===== src/rtl/button_debouncer_pkg.sv =====
// rtl/button_debouncer_pkg.sv - shared state encodings, default clock and counter sizing for the button path
package button_debouncer_pkg;

    // Board clock; the blinky tops use the same constant.
    localparam int unsigned DEFAULT_CLK_HZ = 12_000_000;

    typedef enum logic [1:0] {
        ST_RELEASED      = 2'd0,
        ST_PRESS_CHECK   = 2'd1,
        ST_PRESSED       = 2'd2,
        ST_RELEASE_CHECK = 2'd3
    } state_e;

    // Width needed to count 0..n-1; never below one bit so degenerate
    // parameters (n = 1 or 2) still give a legal vector.
    function automatic int unsigned cnt_w(input int unsigned n);
        return (n <= 2) ? 1 : $clog2(n);
    endfunction

endpackage


===== src/rtl/ms_tick_gen.sv =====
// rtl/ms_tick_gen.sv - free-running prescaler producing a one-cycle tick at TICK_HZ
//
// Ports:
//   CLK   in  system clock
//   RST   in  synchronous reset, active high
//   TICK  out high for one cycle when the prescaler reaches its last count
module ms_tick_gen
    import button_debouncer_pkg::*;
#(
    parameter int unsigned CLK_HZ  = DEFAULT_CLK_HZ,
    parameter int unsigned TICK_HZ = 1000
) (
    input  logic CLK,
    input  logic RST,
    output logic TICK
);

    localparam int unsigned DIV = CLK_HZ / TICK_HZ;
    localparam int unsigned W   = cnt_w(DIV);
    localparam logic [W-1:0] LAST = W'(DIV - 1);

    logic [W-1:0] cnt_q;
    logic [W-1:0] cnt_d;

    always_comb begin
        cnt_d = (cnt_q == LAST) ? '0 : cnt_q + 1'b1;
    end

    always_ff @(posedge CLK) begin
        if (RST) begin
            cnt_q <= '0;
        end else begin
            cnt_q <= cnt_d;
        end
    end

    assign TICK = (cnt_q == LAST);

endmodule


===== src/rtl/button_debouncer.sv =====
// rtl/button_debouncer.sv - synchronises and debounces a push-button into level, pulses and a press count
//
// Ports:
//   CLK            in   system clock
//   RST            in   synchronous reset, active high
//   BUTTON         in   raw asynchronous, bouncy pin
//   BTN_LEVEL      out  debounced state, 1 = pressed
//   PRESS_PULSE    out  one-cycle pulse per accepted press
//   RELEASE_PULSE  out  one-cycle pulse per accepted release
//   LONG_PULSE     out  one-cycle pulse once LONG_MS ticks into a press
//   PRESS_COUNT    out  accepted-press count, wraps modulo 256
module button_debouncer
    import button_debouncer_pkg::*;
#(
    parameter int unsigned CLK_HZ      = DEFAULT_CLK_HZ,
    parameter int unsigned DEBOUNCE_MS = 20,
    parameter int unsigned LONG_MS     = 1000,
    parameter bit          ACTIVE_LOW  = 1'b1
) (
    input  logic       CLK,
    input  logic       RST,
    input  logic       BUTTON,
    output logic       BTN_LEVEL,
    output logic       PRESS_PULSE,
    output logic       RELEASE_PULSE,
    output logic       LONG_PULSE,
    output logic [7:0] PRESS_COUNT
);

    localparam int unsigned DB_W   = cnt_w(DEBOUNCE_MS);
    localparam int unsigned HOLD_W = cnt_w(LONG_MS + 1);
    localparam logic [DB_W-1:0]   DB_LAST  = DB_W'(DEBOUNCE_MS - 1);
    localparam logic [HOLD_W-1:0] HOLD_MAX = HOLD_W'(LONG_MS);
    localparam logic [HOLD_W-1:0] HOLD_PRE = HOLD_W'(LONG_MS - 1);
    // Pin level seen while the button is up.
    localparam logic REL_LVL = ACTIVE_LOW;

    logic tick;

    ms_tick_gen #(
        .CLK_HZ (CLK_HZ),
        .TICK_HZ(1000)
    ) u_tick (
        .CLK (CLK),
        .RST (RST),
        .TICK(tick)
    );

    logic              sync1_q, sync2_q;
    state_e            state_q;
    logic [DB_W-1:0]   db_cnt_q;
    logic [HOLD_W-1:0] hold_cnt_q, hold_cnt_d;
    logic              long_done_q;
    logic              long_fire;
    logic              pressed_s;
    logic              level_q, press_q, release_q, long_q;
    logic [7:0]        count_q;

    assign pressed_s = sync2_q ^ ACTIVE_LOW;

    // Hold timer: counts ticks up to LONG_MS and stays there.
    always_comb begin
        hold_cnt_d = hold_cnt_q;
        long_fire  = 1'b0;
        if (tick && (hold_cnt_q != HOLD_MAX)) begin
            hold_cnt_d = hold_cnt_q + 1'b1;
            long_fire  = (hold_cnt_q == HOLD_PRE) && !long_done_q;
        end
    end

    always_ff @(posedge CLK) begin
        if (RST) begin
            sync1_q     <= REL_LVL;
            sync2_q     <= REL_LVL;
            state_q     <= ST_RELEASED;
            db_cnt_q    <= '0;
            hold_cnt_q  <= '0;
            long_done_q <= 1'b0;
            level_q     <= 1'b0;
            press_q     <= 1'b0;
            release_q   <= 1'b0;
            long_q      <= 1'b0;
            count_q     <= 8'd0;
        end else begin
            sync1_q   <= BUTTON;
            sync2_q   <= sync1_q;
            press_q   <= 1'b0;
            release_q <= 1'b0;
            long_q    <= 1'b0;
            case (state_q)
                ST_RELEASED: begin
                    if (pressed_s) begin
                        state_q  <= ST_PRESS_CHECK;
                        db_cnt_q <= '0;
                    end
                end
                ST_PRESS_CHECK: begin
                    if (!pressed_s) begin
                        state_q <= ST_RELEASED;
                    end else if (tick) begin
                        if (db_cnt_q == DB_LAST) begin
                            state_q     <= ST_PRESSED;
                            level_q     <= 1'b1;
                            press_q     <= 1'b1;
                            count_q     <= count_q + 8'd1;
                            hold_cnt_q  <= '0;
                            long_done_q <= 1'b0;
                        end else begin
                            db_cnt_q <= db_cnt_q + 1'b1;
                        end
                    end
                end
                ST_PRESSED: begin
                    hold_cnt_q <= hold_cnt_d;
                    if (long_fire) begin
                        long_q      <= 1'b1;
                        long_done_q <= 1'b1;
                    end
                    if (!pressed_s) begin
                        state_q  <= ST_RELEASE_CHECK;
                        db_cnt_q <= '0;
                    end
                end
                ST_RELEASE_CHECK: begin
                    hold_cnt_q <= hold_cnt_d;
                    if (pressed_s) begin
                        state_q <= ST_PRESSED;
                        if (long_fire) begin
                            long_q      <= 1'b1;
                            long_done_q <= 1'b1;
                        end
                    end else if (tick && (db_cnt_q == DB_LAST)) begin
                        // Release wins over a long-press landing on the same
                        // tick so the two pulses never share a cycle.
                        state_q   <= ST_RELEASED;
                        level_q   <= 1'b0;
                        release_q <= 1'b1;
                    end else begin
                        if (tick) begin
                            db_cnt_q <= db_cnt_q + 1'b1;
                        end
                        if (long_fire) begin
                            long_q      <= 1'b1;
                            long_done_q <= 1'b1;
                        end
                    end
                end
                default: state_q <= ST_RELEASED;
            endcase
        end
    end

    assign BTN_LEVEL     = level_q;
    assign PRESS_PULSE   = press_q;
    assign RELEASE_PULSE = release_q;
    assign LONG_PULSE    = long_q;
    assign PRESS_COUNT   = count_q;

endmodule

===== config.mk =====
export PLATFORM = ihp-sg13g2
export DESIGN_NAME = button_debouncer
export DESIGN_NICKNAME = d
export VERILOG_FILES = /design/src/rtl/button_debouncer_pkg.sv /design/src/rtl/ms_tick_gen.sv /design/src/rtl/button_debouncer.sv
export SDC_FILE = /design/constraint.sdc
export NUM_CORES = 1
export LEC_CHECK = 0
export BUFFER_PORTS_ARGS = -buffer_cell sg13g2_buf_2
export CAP_MARGIN = 40
export CORE_MARGIN = 20
export CORE_UTILIZATION = 40
export DETAILED_ROUTE_END_ITERATION = 16
export HOLD_SLACK_MARGIN = 0.06
export PLACE_DENSITY = 0.63
export REMOVE_ABC_BUFFERS = 1
export SKIP_LAST_GASP = 1
export SYNTH_ARGS = -nofsm -noshare
export SYNTH_HDL_FRONTEND = slang
export SYNTH_SLANG_ARGS = --single-unit
export TNS_END_PERCENT = 20

===== constraint.sdc =====
create_clock -name CLK -period 1.56 [get_ports CLK]
set_input_delay 0.156 -clock CLK [delete_from_list [all_inputs] [get_ports CLK]]
set_output_delay 0.156 -clock CLK [all_outputs]
set_load 0.005 [all_outputs]

===== ihp-sg13g2_excerpts/config.mk =====
# Some lines of ihp-sg13g2/config.mk
# A value set with ?= is a default, which the design's own settings replace.
export DONT_USE_CELLS += \
sg13g2_lgcp_1 \
sg13g2_sighold \
sg13g2_slgcp_1 \
sg13g2_dfrbp_2
export IO_PLACER_V ?= Metal2
export IO_PLACER_H ?= Metal3
export CORE_MARGIN ?= 17.5
export PLACE_DENSITY ?= 0.65
export MIN_ROUTING_LAYER    ?= Metal2
export MAX_ROUTING_LAYER    ?= Metal5

===== ihp-sg13g2_excerpts/tech.lef =====
# Some lines of ihp-sg13g2/lef/sg13g2_tech.lef
LAYER Metal2
  TYPE ROUTING ;
  DIRECTION VERTICAL ;
  PITCH 0.48 ;
  WIDTH 0.20 ;
END Metal2
LAYER Metal3
  TYPE ROUTING ;
  DIRECTION HORIZONTAL ;
  PITCH 0.42 ;
  WIDTH 0.20 ;
END Metal3
LAYER Metal4
  TYPE ROUTING ;
  DIRECTION VERTICAL ;
  PITCH 0.48 ;
  WIDTH 0.20 ;
END Metal4
LAYER Metal5
  TYPE ROUTING ;
  DIRECTION HORIZONTAL ;
  PITCH 0.42 ;
  WIDTH 0.20 ;
END Metal5
# Some lines of ihp-sg13g2/lef/sg13g2_stdcell.lef
SITE CoreSite
  CLASS CORE ;
  SIZE 0.48 BY 3.78 ;
END CoreSite

===== ihp-sg13g2_excerpts/setRC.tcl =====
# Some lines of ihp-sg13g2/setRC.tcl
# Resistance in kohm and capacitance in pF, per um of wire. Final timing uses extracted values instead.
set_layer_rc -layer Metal2 -resistance 2.53519E-03 -capacitance 1.69121E-04
set_layer_rc -layer Metal3 -resistance 1.54329E-03 -capacitance 1.82832E-04
set_layer_rc -layer Metal4 -resistance 6.31424E-04 -capacitance 1.66454E-04
set_layer_rc -layer Metal5 -resistance 6.84051E-04 -capacitance 8.57431E-05
set_wire_rc -signal -resistance 2.07259E-03 -capacitance 1.73072E-04
set_wire_rc -clock -resistance 2.48603E-03 -capacitance 1.44812E-04

===== ihp-sg13g2_excerpts/cells.lib =====
/* Parts of the Liberty data used for synthesis and timing (excerpt, values as in the source).
   Cells: for some kinds of gate, the type with the most total area after synthesis of the first
   run. It also covers part of the worst setup path after layout of the first run. Delay tables are
   given for some arcs of that path. The other tables are samples, cut to their first index points.
   Other cells, attributes and tables are omitted. */
/* ihp-sg13g2/lib/sg13g2_stdcell_typ_1p20V_25C.lib */
library (sg13g2_stdcell_typ_1p20V_25C) {
  delay_model : table_lookup;
  capacitive_load_unit (1,pf);
  leakage_power_unit : "1pW";
  time_unit : "1ns";
  voltage_unit : "1V";
  input_threshold_pct_fall : 50;
  input_threshold_pct_rise : 50;
  nom_temperature : 25;
  nom_voltage : 1.2;
  output_threshold_pct_fall : 50;
  output_threshold_pct_rise : 50;
  slew_lower_threshold_pct_fall : 20;
  slew_lower_threshold_pct_rise : 20;
  slew_upper_threshold_pct_fall : 80;
  slew_upper_threshold_pct_rise : 80;
  operating_conditions (sg13g2_stdcell_typ_1p20V_25C) {
    process : 1;
    temperature : 25;
    voltage : 1.2;
  }
  power_lut_template (POWER_7x7ds1) {
    variable_1 : input_transition_time;
    variable_2 : total_output_net_capacitance;
  }
  lu_table_template (TIMING_DELAY_7x7ds1) {
    variable_1 : input_net_transition;
    variable_2 : total_output_net_capacitance;
  }
  power_lut_template (passive_POWER_7x1ds1) {
    variable_1 : input_transition_time;
  }
  cell (sg13g2_a21oi_1) {
    area : 9.072;
    cell_leakage_power : 114.477;
    pin (Y) {
      direction : "output";
      function : "!((A1*A2)+B1)";
      max_capacitance : 0.3;
      timing () {
        related_pin : "A2";
        timing_sense : negative_unate;
        timing_type : combinational;
        cell_rise (TIMING_DELAY_7x7ds1) {
          index_1 ("0.0186, 0.0966, 0.174, 0.3294, 0.6408, 1.263, 2.5074");
          index_2 ("0.001, 0.0234, 0.039, 0.0648, 0.108, 0.18, 0.3");
          values ( \
            "0.0549455, 0.186451, 0.276798, 0.42621, 0.675843, 1.09195, 1.7847", \
            "0.0831245, 0.219637, 0.310125, 0.459486, 0.709508, 1.12567, 1.81979", \
            "0.100136, 0.247476, 0.338835, 0.488364, 0.738427, 1.15533, 1.84734", \
            "0.12236, 0.296557, 0.393826, 0.546295, 0.796906, 1.21322, 1.90683", \
            "0.149599, 0.375366, 0.487611, 0.654506, 0.914106, 1.33362, 2.02739", \
            "0.180584, 0.486707, 0.627909, 0.826543, 1.11728, 1.56075, 2.26428", \
            "0.221985, 0.635455, 0.826465, 1.08257, 1.43728, 1.94731, 2.70578" \
          );
        }
      }
    }
    pin (A1) {
      direction : "input";
      capacitance : 0.00301392;
    }
    pin (A2) {
      direction : "input";
      capacitance : 0.00304949;
    }
    pin (B1) {
      direction : "input";
      capacitance : 0.00287829;
    }
  }
  cell (sg13g2_dfrbpq_1) {
    area : 48.9888;
    cell_leakage_power : 510.516;
    pin (Q) {
      direction : "output";
      function : "IQ";
      max_capacitance : 0.3;
    }
    pin (CLK) {
      direction : "input";
      capacitance : 0.00276968;
      internal_power () {
        rise_power (passive_POWER_7x1ds1) {
          index_1 ("0.0186, 0.0966, 0.174");
          values ( \
            "0.0110468, 0.0106605, 0.0106869" \
          );
        }
      }
    }
    pin (D) {
      direction : "input";
      capacitance : 0.00141962;
    }
    pin (RESET_B) {
      direction : "input";
      capacitance : 0.00508666;
    }
    ff (IQ,IQN) {
      clear : "RESET_B'";
      clocked_on : "CLK";
      next_state : "D";
    }
  }
  cell (sg13g2_nand4_1) {
    area : 10.8864;
    pin (Y) {
      direction : "output";
      function : "!(A*B*C*D)";
      max_capacitance : 0.3;
      timing () {
        related_pin : "A";
        timing_sense : negative_unate;
        timing_type : combinational;
        cell_fall (TIMING_DELAY_7x7ds1) {
          index_1 ("0.0186, 0.0966, 0.174, 0.3294, 0.6408, 1.263, 2.5074");
          index_2 ("0.001, 0.0234, 0.039, 0.0648, 0.108, 0.18, 0.3");
          values ( \
            "0.0571422, 0.23621, 0.358715, 0.560983, 0.899797, 1.46363, 2.40448", \
            "0.0832838, 0.269501, 0.392465, 0.595222, 0.934148, 1.49842, 2.43911", \
            "0.101703, 0.302745, 0.426483, 0.629321, 0.968394, 1.53301, 2.47339", \
            "0.128065, 0.362824, 0.492718, 0.69756, 1.03638, 1.60097, 2.54196", \
            "0.166688, 0.458366, 0.607765, 0.829731, 1.17673, 1.74079, 2.68016", \
            "0.222943, 0.598115, 0.783269, 1.04512, 1.43144, 2.02012, 2.9652", \
            "0.306275, 0.798252, 1.03454, 1.36326, 1.83016, 2.50546, 3.51282" \
          );
        }
      }
    }
    pin (A) {
      direction : "input";
      capacitance : 0.00287103;
    }
    pin (B) {
      direction : "input";
      capacitance : 0.00301034;
    }
    pin (C) {
      direction : "input";
      capacitance : 0.00302907;
    }
    pin (D) {
      direction : "input";
      capacitance : 0.00299934;
    }
  }
  cell (sg13g2_or3_1) {
    area : 12.7008;
    cell_leakage_power : 121.923;
    pin (X) {
      direction : "output";
      function : "(A+B+C)";
      max_capacitance : 0.3;
      internal_power () {
        related_pin : "C";
        rise_power (POWER_7x7ds1) {
          index_1 ("0.0186, 0.0966, 0.174");
          index_2 ("0.001, 0.0234, 0.039");
          values ( \
            "0.00599295, 0.00647252, 0.00645917", \
            "0.0056989, 0.00605627, 0.00616361", \
            "0.00562587, 0.00586209, 0.00593561" \
          );
        }
      }
    }
    pin (A) {
      direction : "input";
      capacitance : 0.00259423;
    }
    pin (B) {
      direction : "input";
      capacitance : 0.00252763;
    }
    pin (C) {
      direction : "input";
      capacitance : 0.00240308;
    }
  }
}

== Word-level counts from Yosys, hierarchy flattened ==
Index checks and enable logic that the tools add are counted.
Word-level totals
  flip-flop bits (word level): 46
  bits in latches: 0
  RAM bits: 0
  bits in read-only memories: 0
  output and inout bits: 12
  logic and storage cells: 102
  memories: 0
Operators by class
  add/subtract/negate cells: 4
  multipliers: 0
  div/mod/pow operators: 0
  magnitude comparators: 0
  equal/unequal tests: 22
  shift operators: 0
  mux-type cells: 42
  bitwise operators: 4
  reduce and logical (&&, ||, !) cells: 18
Operators with widths (count)
  2-to-1 mux 10 bit: 4
  2-to-1 mux 5 bit: 8
  != test 2 bit, second input constant: 10
  one-hot mux 10 bit (2 select lines): 1
  one-hot mux 5 bit (4 select lines): 1
  2-to-1 mux 1 bit: 17
  AND reduction 5 bit: 3
  adder 14 x 1 -> 14 bit, second input constant: 1
  == test 14 bit, second input constant: 1
  2-to-1 mux 2 bit: 7
  != test 3 bit, second input constant: 4
  adder 10 x 1 -> 10 bit, second input constant: 1
  == test 10 bit, second input constant: 1
  != test 10 bit, second input constant: 1
  adder 8 x 1 -> 8 bit, second input constant: 1
  one-hot mux 2 bit (4 select lines): 1
  AND reduction 8 bit: 1
  AND reduction 6 bit: 1
  adder 5 x 1 -> 5 bit, second input constant: 1
  == test 5 bit, second input constant: 1
  == test 2 bit, second input constant: 2
  NOT 1 bit: 4
  one-hot mux 1 bit (2 select lines): 2
  AND reduction 4 bit: 1
  other kinds (11): 15

== Depth between registers and ports, before layout ==
Gate-level depths: netlist of the first run.
  depth after elaboration: 7
  mapped depth: 8
  gate-level depth less buffers: 5

== By module ==
Synthesis of the first run repeated with hierarchy kept, for this count alone.
Unflattened totals
  cell total of the unflattened synthesis: 250
  area total of the unflattened synthesis: 4350.9 um^2
By module, submodules not included
  button_debouncer: instances 1, cells each 178, area an instance 3026.4 um^2
  ms_tick_gen: instances 1, cells each 72, area an instance 1324.5 um^2

== Least setup slack after synthesis of the first run ==
OpenSTA, ideal clock, no wires.
  path type: register to register
  start: register u_tick.cnt_q[1]
  end: register count_q[4], in the netlist PRESS_COUNT[4]
  library setup time: 0.126 ns
  arrival: 1.120 ns
  required time: 1.434 ns
  setup slack: 0.314 ns
  cell stages (with the launch flop): 9
  path through: dfrbpq_1 and4_1 buf_2 and3_1 buf_2 nand4_1 buf_2 or3_1 a21oi_1
Between the ends
  word-level cells in the longest chain between the ends: 2
Ends and longest elaborated chain
  start, declared: RTL line ms_tick_gen.sv:22  | logic [W-1:0] cnt_q;
  start signal, assigned: RTL line ms_tick_gen.sv:33  | cnt_q <= cnt_d;
  == test 14 bit: RTL line ms_tick_gen.sv:37  | assign TICK = (cnt_q == LAST);
  AND reduction 4 bit (no source line)
  end signal, assigned: RTL line button_debouncer.sv:105  | count_q <= count_q + 8'd1;
  end, declared: RTL line button_debouncer.sv:57  | logic [7:0] count_q;
Every way passes these cells.
A chain may end at the register's enable or synchronous reset.

== Final worst setup path of the first run ==
  start: register u_tick.cnt_q[1]
  end: register count_q[7], in the netlist PRESS_COUNT[7]
The elaborated chain is that of the path after synthesis.

== Cells and area after synthesis of the first run, for the excerpt's cell types ==
Instances and area
  dfrbpq_1: count 46, area 2253.5 um^2
  or3_1: count 17, area 215.9 um^2
  a21oi_1: count 21, area 190.5 um^2
  nand4_1: count 13, area 141.5 um^2
  types not in the excerpt (26): count 172, area 1696.4 um^2
  total: count 269, area 4497.9 um^2

== Worst setup path after layout of the first run, arc by arc ==
With extracted wires. A load is pins plus wire; the timer also models wire resistance, so a delay can differ from the table's value at that load.
Start of the path
  path type: register to register
  launch clock arrival: 0.2236 ns
Arcs
  dfrbpq_1: pins CLK to Q, edges rise to rise, wire delay to the input 0.0000 ns, input slew 0.0423 ns, load 0.0212 pF, cell delay 0.2264 ns, arrival at the output 0.4500 ns
  and4_2: pins B to X, edges rise to rise, wire delay to the input 0.0002 ns, input slew 0.0931 ns, load 0.0357 pF, cell delay 0.2603 ns, arrival at the output 0.7105 ns
  and3_2: pins C to X, edges rise to rise, wire delay to the input 0.0007 ns, input slew 0.1074 ns, load 0.0345 pF, cell delay 0.2233 ns, arrival at the output 0.9345 ns
  nand4_1: pins A to Y, edges rise to fall, wire delay to the input 0.0004 ns, input slew 0.0952 ns, load 0.0243 pF, cell delay 0.2756 ns, arrival at the output 1.2106 ns
  or3_1: pins B to X, edges fall to fall, wire delay to the input 0.0003 ns, input slew 0.3041 ns, load 0.0042 pF, cell delay 0.2151 ns, arrival at the output 1.4260 ns
  a21oi_1: pins A2 to Y, edges fall to rise, wire delay to the input 0.0000 ns, input slew 0.0422 ns, load 0.0024 pF, cell delay 0.0720 ns, arrival at the output 1.4980 ns
At the end point
  arrival: 1.4980 ns
  required time: 1.6614 ns
  setup slack: 0.1634 ns

==> results of run 1 <==
==> per-layer routing <==
metal,part of all wire [%],wire length [um]
Metal5,0.043,3
Metal3,44,3060
Metal4,2.3,159
Metal2,53,3690
==> worst reg2reg max path, stage delays in order, from the launching register on <==
cell      delay (ps)
dfrbpq_1         230
and4_2           260
and3_2           220
nand4_1          280
or3_1            220
a21oi_1           70
==> cells by family (layout without fill, tap and decap cells) <==
| group | count (synthesis) | after routing | synth area share, % |
|---|---|---|---|
| AND/OR/NAND/NOR | 139 | 139 | 30.7 |
| flip-flops | 46 | 46 | 50.1 |
| AO/OA/AOI/OAI | 44 | 44 | 9.16 |
| buffers and inverters | 18 | 48 | 2.78 |
| XOR/XNOR | 17 | 17 | 5.49 |
| multiplexers | 4 | 4 | 1.61 |
| other | 1 | 46 | 0.161 |
==> Yosys cell counts, types with 3 or more instances <==
master	count	area share (%)
a21o_1	3	0.85
a21oi_1	21	4.2
and2_1	9	1.8
and3_1	7	2.0
and4_1	6	1.9
buf_1	5	0.81
buf_2	5	1.0
dfrbpq_1	46	50
inv_1	8	0.97
mux2_1	4	1.6
nand2_1	19	3.1
nand2b_1	7	1.4
nand3_1	14	2.8
nand4_1	13	3.1
nor2_1	24	3.9
nor2b_1	3	0.61
nor3_1	6	1.2
nor4_1	4	0.97
o21ai_1	19	3.8
or2_1	3	0.61
or3_1	17	4.8
xnor2_1	8	2.6
xor2_1	9	2.9
==> final cells by class <==
class,count,area [um^2]
Clock buffer,9,131
Clock inverter,2,10.9
Fill cell,654,5650
Inverter,8,43.5
Multi-Input combinational cell,204,2110
Sequential cell,46,2250
Tie cell,46,334
Timing Repair Buffer,29,238
==> state kept, by name, indices dropped and copies added, names as in the netlist <==
name / flops
LONG_PULSE: 1
state_q: 2
PRESS_COUNT: 8
sync2_q: 1
u_tick.cnt_q: 14
hold_cnt_q: 10
PRESS_PULSE: 1
RELEASE_PULSE: 1
sync1_q: 1
db_cnt_q: 5
BTN_LEVEL: 1
long_done_q: 1
==> through the flow <==
stage / util, % / area [um^2] / total power, mW / setup WS [ps]
2_1_floorplan: - / 4740 / 1.65 / 179
3_3_place_gp: 46.2 / 4980 / 1.67 / 162
4_1_cts: 47.5 / 5120 / 2.14 / 95.0
3_5_place_dp: 46.2 / 4980 / 1.67 / 115
5_1_grt: 47.5 / 5120 / 2.19 / 17.1
6_report: 47.5 / 5120 / 2.12 / 163
==> path summary, 6_finish.rpt <==
| check | start | endpoint | slack, ps | cells past startpoint |
|---|---|---|---|---|
| max reg2reg | u_tick.cnt_q[1] | PRESS_COUNT[7] | 160 | 5 |
| min | BUTTON | sync1_q | 90 | 2 |
| max | u_tick.cnt_q[1] | PRESS_COUNT[7] | 160 | 5 |
| min reg2reg | sync1_q | sync2_q | 290 | 1 |
==> report_power, final <==
group          internal, mW  switching, mW
sequential             1.60        0.00757
clock                 0.216          0.249
combinational        0.0139         0.0329
==> summary.md, run 1 <==
| Metric | Value |
|---|---|
| Netlist Area Pre-Place | `approximately 0.0045 mm^2` |
| CTS tree | `built` |
| Worst-path clk slew | `40 ps` |
| Largest buffer count on any clock path | `2` |
| CP Launch Type | `flip-flop` |
| Skew-Pair Late Insertion Delay | `roughly 230 ps` |
| Total gr overflow | `0` |
| Clock Skew | `5.36 ps` |
| Max-fanout violation count | `0` |
| Pin count of the biggest net entering global routing | `9` |
| Die area | `between 0.02 and 0.025 mm^2` |
| Tapcells | `0` |
| Slew @ Worst Pin | `between 300 and 400 ps` |
| Fin Setup TNS | `0 ps` |
| P_leak | `368 nW` |
| GP Congestion | `a little under 0.5` |
| Max Slew Vio Count | `0` |
| Vias per cell | `5.86` |
| Top Family by Delay on Critical Path | `simple AND/OR/NAND/NOR gates` |
| H-tree depth | `3` |
| Gr busiest metal | `Metal2` |
| Final ANT Viol Nets | `0` |
| Post-Route WL | `~7000 um` |
| Core Area | `0.0108 mm^2` |
| Most frequent cells in the layout | `46 x dfrbpq_1, 46 x tiehi, 24 x nor2_1` |
| GR Util Metal2 | `~11%` |
| Buf/Inv on CP | `0` |
| Final nets | `approximately 350` |
| Max Freq | `716 MHz` |
| Maximum VDD drop | `between 0.004 and 0.005 V` |
| TritonRoute pass-1 iters | `4` |
| Worst-path maximum fanout | `8` |
| RSZ-0062 raised after global routing | `no` |
| Top FF cell, synth | `dfrbpq_1` |
| Starting Density | `between 40% and 50%` |
| Violation count after the first detailed-route iteration | `around 130` |
| Total CTS buffers | `9` |
| Slew margin rel. | `87.9%` |
| Max-Cap Viols | `0` |
| Initial antenna violation count | `0` |
| Synth cell types | `30` |
| Antenna cells | `0` |
| Pwr dens | `414 mW/mm^2` |
| I/O pin cnt | `15` |
| First-pass GRT wire length | `about 11000 um` |
| Critical Path AT | `1500 ps` |
| Final hold vios | `0` |
| Post-synthesis sequential element count | `46` |
| Vias | `2017` |
| WP data required | `1660 ps` |
| Aggregate global-route resource usage | `about 4.7%` |
| Hpwl dp | `between 5000 and 6000 um` |
| Outcome | `complete, no violations` |
| Post-CTS Hold Buffers | `0` |
| Final instance count without filler cells | `roughly 340` |
| Layout cell share with drive strength beyond 1 | `8.72%` |
| CP peak stage delay | `~280 ps` |
| Postcts setup bufs | `0` |
| # rows | `27` |
| Syn avg cell area | `16.7 um^2` |
| WHS | `a little over 90 ps` |
| Clk root buf | `buf_4` |
| Die Y | `approximately 150 um` |
| GR Layer Usage Metal4 | `0%` |
| CP Cell Sequence | `and4_2, and3_2, nand4_1, or3_1, a21oi_1` |
| I/O Buffers | `14` |
| Kind of critical path | `reg2reg` |
| Drt wl/cell | `between 20 and 25 um` |
| Vias in the first global route | `2036` |
| Die X | `around 150 um` |
| Period utilization | `89.5%` |
| Post-CTS Resized | `0` |
| Syn Inst Count | `between 200 and 300` |
| Final setup vio count | `0` |
| Worst hold path type | `in2reg` |
| Placed insts | `~330` |
| Minimum clock period | `roughly 1400 ps` |
| CP max stage cell | `nand4_1` |
| DRC violations left | `0` |
| Layout Area Growth over Synthesis | `13.9%` |
| CTS Sinks | `between 40 and 50` |
| Synth warnings | `1` |
| Register area share after synthesis | `about half` |
| Crit. End Element | `flip-flop` |
| Metal3 Track Usage GR | `just under 8%` |
No activity file was read; power rests on OpenSTA's default activity.
==> inputs of run 2 (changes only) <==
- CORE_MARGIN: 20 -> not set
- HOLD_SLACK_MARGIN: 0.06 -> 0.1
==> run 2 against run 1 <==
Effect of this change:
- count of clock-buffer cells in the layout unchanged
- sequential power about the same
- total power up 0.33%
- register-to-register slack worse by 60 ps
- worst setup slack worse by 56 ps
- critical path type unchanged
- highest routed layer is now Metal4
==> summary.md, run 2 (same netlist as run 1, synthesis figures left out) <==
| Metric | Value |
|---|---|
| # rows | `27 (unchanged)` |
| H-tree depth | `3 (unchanged)` |
| Internal cell power | `1.83 mW (+0.16%)` |
| Fin Setup TNS | `0 ps (unchanged)` |
| Die area | `0.0199 mm^2 (-6.7%)` |
| Core Util, Final | `48.2% (+0.62 points)` |
| Tapcells | `0 (unchanged)` |
| Slew @ Worst Pin | `407 ps (+103 ps)` |
| Vias | `1981 (-1.8%)` |
| Hpwl dp | `5240 um (-1.4%)` |
| GP Congestion | `0.489 (+0.31%)` |
| Pin count of the biggest net entering global routing | `9 (unchanged)` |
| Worst-path clk slew | `50 ps (about the same)` |
| Worst-path maximum fanout | `8 (unchanged)` |
| Antenna cells | `0 (unchanged)` |
| Clk root buf | `buf_4` |
| Reg2reg setup slack | `110 ps (-60 ps)` |
| Final nets | `353 (+1.7%)` |
| Final setup vio count | `0 (unchanged)` |
| Top Family by Delay on Critical Path | `simple AND/OR/NAND/NOR gates` |
| P_leak | `366 nW (-0.48%)` |
| RR Endpoint | `hold_cnt_q[2]` |
| Kind of critical path | `reg2reg` |
| Reg power frac | `75.5% (-0.3 points)` |
| Largest buffer count on any clock path | `2 (unchanged)` |
| Core Area | `0.0108 mm^2 (unchanged)` |
| Min-Delay Endpoint | `RELEASE_PULSE` |
| TritonRoute pass-1 iters | `4 (unchanged)` |
| Max reg flops | `14 (unchanged)` |
| Clock Power Share | `22.1% (about the same)` |
| CP Cell Sequence | `nand3_1, nor4_2, nand4_1, buf_1, and3_1, mux2_1` |
| CP Launch Type | `flip-flop` |
| Post-Route WL | `6950 um (+0.43%)` |
| Footprint of the multi-input gates | `0.00211 mm^2 (about the same)` |
| Max Freq | `688 MHz (-3.9%)` |
| Layout Area Growth over Synthesis | `15.4%` |
| Critical Path AT | `1570 ps (+70 ps)` |
| Biggest register | `u_tick.cnt_q` |
| WP data required | `1680 ps (+20 ps)` |
| Die X | `141 um (-3.4%)` |
| Outcome | `complete, no violations` |
| Violation count after the first detailed-route iteration | `84 (-37%)` |
| Die Y | `141 um (-3.4%)` |
| CP peak stage delay | `350 ps (+70 ps)` |
| Drt wl/cell | `19.9 um (-1.3%)` |
| Max-Cap Viols | `0 (unchanged)` |
| Most frequent cells in the layout | `46 x dfrbpq_1, 46 x tiehi, 24 x nor2_1` |
| CTS Sinks | `46 (unchanged)` |
| Total CTS buffers | `9 (unchanged)` |
| Layout cell share with drive strength beyond 1 | `8.29% (-0.44 points)` |
| Final hold vios | `0 (unchanged)` |
| First-pass GRT wire length | `11600 um (+1.2%)` |
| Hold_sp | `RST` |
| Reg2reg start | `u_tick.cnt_q[4]` |
| Register Area | `0.00225 mm^2 (unchanged)` |
| Vias in the first global route | `1980 (-2.8%)` |
| Aggregate global-route resource usage | `5.15% (+0.48 points)` |
| Minimum clock period | `1450 ps (+56.1 ps)` |
| Clock Skew | `4.64 ps (-0.713 ps)` |
| Final ANT Viol Nets | `0 (unchanged)` |
| Layout filler cell count | `646 (-1.2%)` |
| Slew margin rel. | `83.8% (-4.1 points)` |
| Sw power | `0.294 mW (+1.4%)` |
| Pwr dens | `410 mW/mm^2 (-0.97%)` |
| Worst hold path type | `in2reg` |
| Register-to-Register Path Depth | `6 (+1)` |
| CP max stage cell | `nor4_2` |
| Maximum VDD drop | `0.00391 V (-16%)` |
| Skew-Pair Late Insertion Delay | `230 ps (about the same)` |
| Vias per cell | `5.66 (-3.5%)` |
| Initial antenna violation count | `0 (unchanged)` |
| Max-fanout violation count | `0 (unchanged)` |
| Switch share | `13.8% (+0.15 points)` |
| CTS tree | `built` |
| Period utilization | `93.1% (+3.6 points)` |
| Crit. End Element | `flip-flop` |
| Total gr overflow | `0 (unchanged)` |
| Combinational Power Share | `2.4% (+0.2 points)` |
| I/O pin cnt | `15 (unchanged)` |
| RSZ-0062 raised after global routing | `yes` |
| DRC violations left | `0 (unchanged)` |
| Starting Density | `41.7% (unchanged)` |
| I/O Buffers | `14 (unchanged)` |
| Buf/Inv on CP | `1 (+1)` |
| Worst hold stages | `3 (+1)` |
| Max Slew Vio Count | `0 (unchanged)` |
==> run 2: changes by cell type in the layout (fill, tap and decap cells not counted) <==
cell,previous run,this run
dlygate4sd3_1,0,1
buf_8,0,1
and4_1,5,6
and3_2,1,0
and3_1,6,7
buf_1,14,18
and4_2,1,0
==> run 2: metrics by stage <==
step                worst slack [ps]  total power, mW  std cells  hold WS (ps)  cell area (um^2)
CTS                             82.2             2.15        347           174              5170
global placement                 129             1.67        335           270              5010
detailed placement               100             1.67        335           274              5010
global route                   -4.74             2.21        350           169              5190
floorplan                        179             1.65        304           209              4740
finish                           107             2.13        350           189              5190
==> run 2: cell type report <==
type | count | area share (%)
Sequential cell | 46 | 43.4
Multi-Input combinational cell | 204 | 40.7
Clock inverter | 2 | 0.210
Clock buffer | 9 | 2.52
Timing Repair Buffer | 35 | 5.91
Inverter | 8 | 0.839
Tie cell | 46 | 6.43
==> run 2: tightest hold or removal path: stages <==
cell	delay [ps]
buf_2	90
nand2b_1	100
nor3_1	40
==> run 2: what timing repair did <==
| action | CTS | global route |
|---|---|---|
| gates resized for setup | 0 | 0 |
| setup buffers | 0 | 3 |
| hold buffers | 1 | 0 |
| endpoints found under the setup margin | 0 | 4 |
| endpoints found under the hold margin | 1 | 0 |
==> run 2: metal layers <==
layer / wire length (um) / global-route usage (%) / share of wire [%]
Metal4: 58 / 0 / 0.83
Metal3: 3080 / 8.31 / 44
Metal5: 0 / 0 / 0
Metal2: 3810 / 12.8 / 55
==> run 2: worst max-delay path by stage <==
stage	from	end	slack, ps	cells past startpoint
4_1_cts	u_tick.cnt_q[4]	hold_cnt_q[2]	80	6
3_3_place_gp	u_tick.cnt_q[4]	hold_cnt_q[2]	130	6
5_1_grt	u_tick.cnt_q[4]	hold_cnt_q[2]	-5	6
2_1_floorplan	u_tick.cnt_q[1]	PRESS_COUNT[2]	180	5
6_report	u_tick.cnt_q[4]	hold_cnt_q[2]	110	6
3_5_place_dp	u_tick.cnt_q[4]	hold_cnt_q[2]	100	6
==> run 2: power groups by stage <==
stage | combinational (mW) | sequential (mW) | clock, mW
floorplan | 0.0299 | 1.63 | 0
global placement | 0.0479 | 1.63 | 0
detailed placement | 0.0476 | 1.63 | 0
CTS | 0.0491 | 1.60 | 0.496
global route | 0.0570 | 1.60 | 0.547
finish | 0.0501 | 1.61 | 0.470
==> inputs of run 3 (changes only) <==
- CORE_MARGIN: not set -> 22
- RECOVER_POWER: not set -> 50
==> run 3 against run 2 <==
Effect of this change:
- die area increased by 13%
- core utilization decreased by 0.64 points
- sequential share of layout area increased by 0.58 points
- combinational power decreased by 4.8%
- clock power about the same
- critical path depth increased by 1
- worst hold slack got worse by 32 ps
- fmax increased by 0.39%
- largest cell class unchanged
==> summary.md, run 3 (same netlist as run 1, synthesis figures left out) <==
| Metric | Value |
|---|---|
| GP Congestion | `0.488 (-0.20%)` |
| Top Family by Delay on Critical Path | `simple AND/OR/NAND/NOR gates` |
| Largest buffer count on any clock path | `2 (unchanged)` |
| Final nets | `349 (-1.1%)` |
| First-pass GRT wire length | `11300 um (-2.9%)` |
| Tapcells | `0 (unchanged)` |
| Maximum VDD drop | `0.00329 V (-16%)` |
| Aggregate global-route resource usage | `4.46% (-0.69 points)` |
| Hpwl dp | `5350 um (+2.1%)` |
| Critical Path AT | `1570 ps (about the same)` |
| Post-Route WL | `6900 um (-0.69%)` |
| Layout Area Growth over Synthesis | `13.9%` |
| Kind of critical path | `reg2reg` |
| Slew margin rel. | `85.5% (+1.8 points)` |
| Worst-path maximum fanout | `8 (unchanged)` |
| Final setup vio count | `0 (unchanged)` |
| Total gr overflow | `0 (unchanged)` |
| Layout cell share with drive strength beyond 1 | `4.34% (-4.0 points)` |
| Vias per cell | `5.70 (+0.70%)` |
| CP Launch Type | `flip-flop` |
| Worst hold path type | `in2reg` |
| Fin Setup TNS | `0 ps (unchanged)` |
| Antenna cells | `0 (unchanged)` |
| Vias | `1972 (-0.45%)` |
| Clock Skew | `6.86 ps (+2.21 ps)` |
| Biggest register | `u_tick.cnt_q` |
| Max-Cap Viols | `0 (unchanged)` |
| I/O pin cnt | `15 (unchanged)` |
| Core Area | `0.0108 mm^2 (unchanged)` |
| Max Freq | `691 MHz (+0.39%)` |
| Most frequent cells in the layout | `46 x dfrbpq_1, 46 x tiehi, 28 x buf_1` |
| Post-CTS Resized | `0 (unchanged)` |
| Max Slew Vio Count | `0 (unchanged)` |
| Vias in the first global route | `1986 (+0.30%)` |
| Core Util, Final | `47.5% (-0.64 points)` |
| H-tree depth | `3 (unchanged)` |
| DRC violations left | `0 (unchanged)` |
| WP data required | `1680 ps (about the same)` |
| Total CTS buffers | `9 (unchanged)` |
| Crit. End Element | `flip-flop` |
| P_leak | `369 nW (+0.70%)` |
| CTS Sinks | `46 (unchanged)` |
| CTS tree | `built` |
| Die Y | `150 um (+6.4%)` |
| Worst-path clk slew | `50 ps (about the same)` |
| CP Cell Sequence | `and4_1, and3_1, nand4_1, buf_1, buf_1, o21ai_1, a21oi_1` |
| Max-fanout violation count | `0 (unchanged)` |
| Max reg flops | `14 (unchanged)` |
| Drt wl/cell | `19.9 um (+0.46%)` |
| Clk root buf | `buf_4` |
| Pin count of the biggest net entering global routing | `9 (unchanged)` |
| Worst hold stages | `3 (unchanged)` |
| Starting Density | `41.7% (unchanged)` |
| Die area | `0.0225 mm^2 (+13%)` |
| I/O Buffers | `14 (unchanged)` |
| Initial antenna violation count | `0 (unchanged)` |
| Minimum clock period | `1450 ps (-5.58 ps)` |
| Period utilization | `92.8% (-0.36 points)` |
| # rows | `27 (unchanged)` |
| Final hold vios | `0 (unchanged)` |
| CP max stage cell | `and4_1` |
| Die X | `150 um (+6.4%)` |
| RSZ-0062 raised after global routing | `no` |
| Outcome | `complete, no violations` |
| Skew-Pair Late Insertion Delay | `240 ps (about the same)` |
| Final ANT Viol Nets | `0 (unchanged)` |
| Overall Power | `2.12 mW (-0.25%)` |
| WHS | `157 ps (-31.5 ps)` |
| Violation count after the first detailed-route iteration | `107 (+27%)` |
| Most used cell, CP | `buf_1` |
| CP peak stage delay | `260 ps (-90 ps)` |
| Register-to-Register Path Depth | `7 (+1)` |
| Levels on crit path | `7 (+1)` |
| Slew @ Worst Pin | `362 ps (-45.0 ps)` |
| TritonRoute pass-1 iters | `4 (unchanged)` |
| Buf/Inv on CP | `2 (+1)` |
| Pwr dens | `414 mW/mm^2 (+1.1%)` |
-- run 3: cell count changes in the layout (fill, tap and decap cells not counted), sizes merged --
| cell | before | now |
|---|---|---|
| buf | 43 | 39 |
-- run 3: final cells by class --
type | count | area [um^2]
Fill cell | 641 | 5660
Sequential cell | 46 | 2250
Multi-Input combinational cell | 204 | 2110
Tie cell | 46 | 334
Timing Repair Buffer | 31 | 238
Clock buffer | 9 | 131
Inverter | 8 | 43.5
Clock inverter | 2 | 10.9
-- run 3: timing repair --
item                       4_1_cts  5_1_grt
setup buffers                    0        1
hold endpoints to repair         1        0
setup endpoints to repair        0        2
hold buffers                     1        0
-- run 3: tightest hold or removal path: stages --
cell and delay, ps:
buf_2 70, nand2b_1 90, nor3_1 40
-- run 3: worst paths after layout --
check / end / slack, ps / from
max: PRESS_COUNT[3] / 110 / u_tick.cnt_q[0]
min: RELEASE_PULSE / 160 / RST
max reg2reg: PRESS_COUNT[3] / 110 / u_tick.cnt_q[0]
min reg2reg: sync2_q / 290 / sync1_q
-- run 3: metrics by stage --
step,std cells,worst slack [ps],instance area (um^2)
after CTS,345,76.3,5140
final,346,113,5120
after floorplan,304,179,4740
after detailed placement,333,88.8,4980
after global placement,333,148,4980
after global routing,346,10.9,5120
-- run 3: metal layers --
| metal | track usage [%] | vias to the layer above | routed length (um) |
|---|---|---|---|
| Metal1 | - | 1095 | - |
| Metal2 | 11.0 | 861 | 3690 |
| Metal3 | 7.32 | 16 | 3160 |
| Metal4 | 0 | 0 | 47 |
| Metal5 | 0 | - | 0 |
-- run 3: report_power, final --
| part | internal (mW) | total, mW | switching [mW] |
|---|---|---|---|
| Sequential | 1.60 | 1.61 | 0.00718 |
| Combinational | 0.0145 | 0.0477 | 0.0331 |
| Clock | 0.216 | 0.467 | 0.251 |
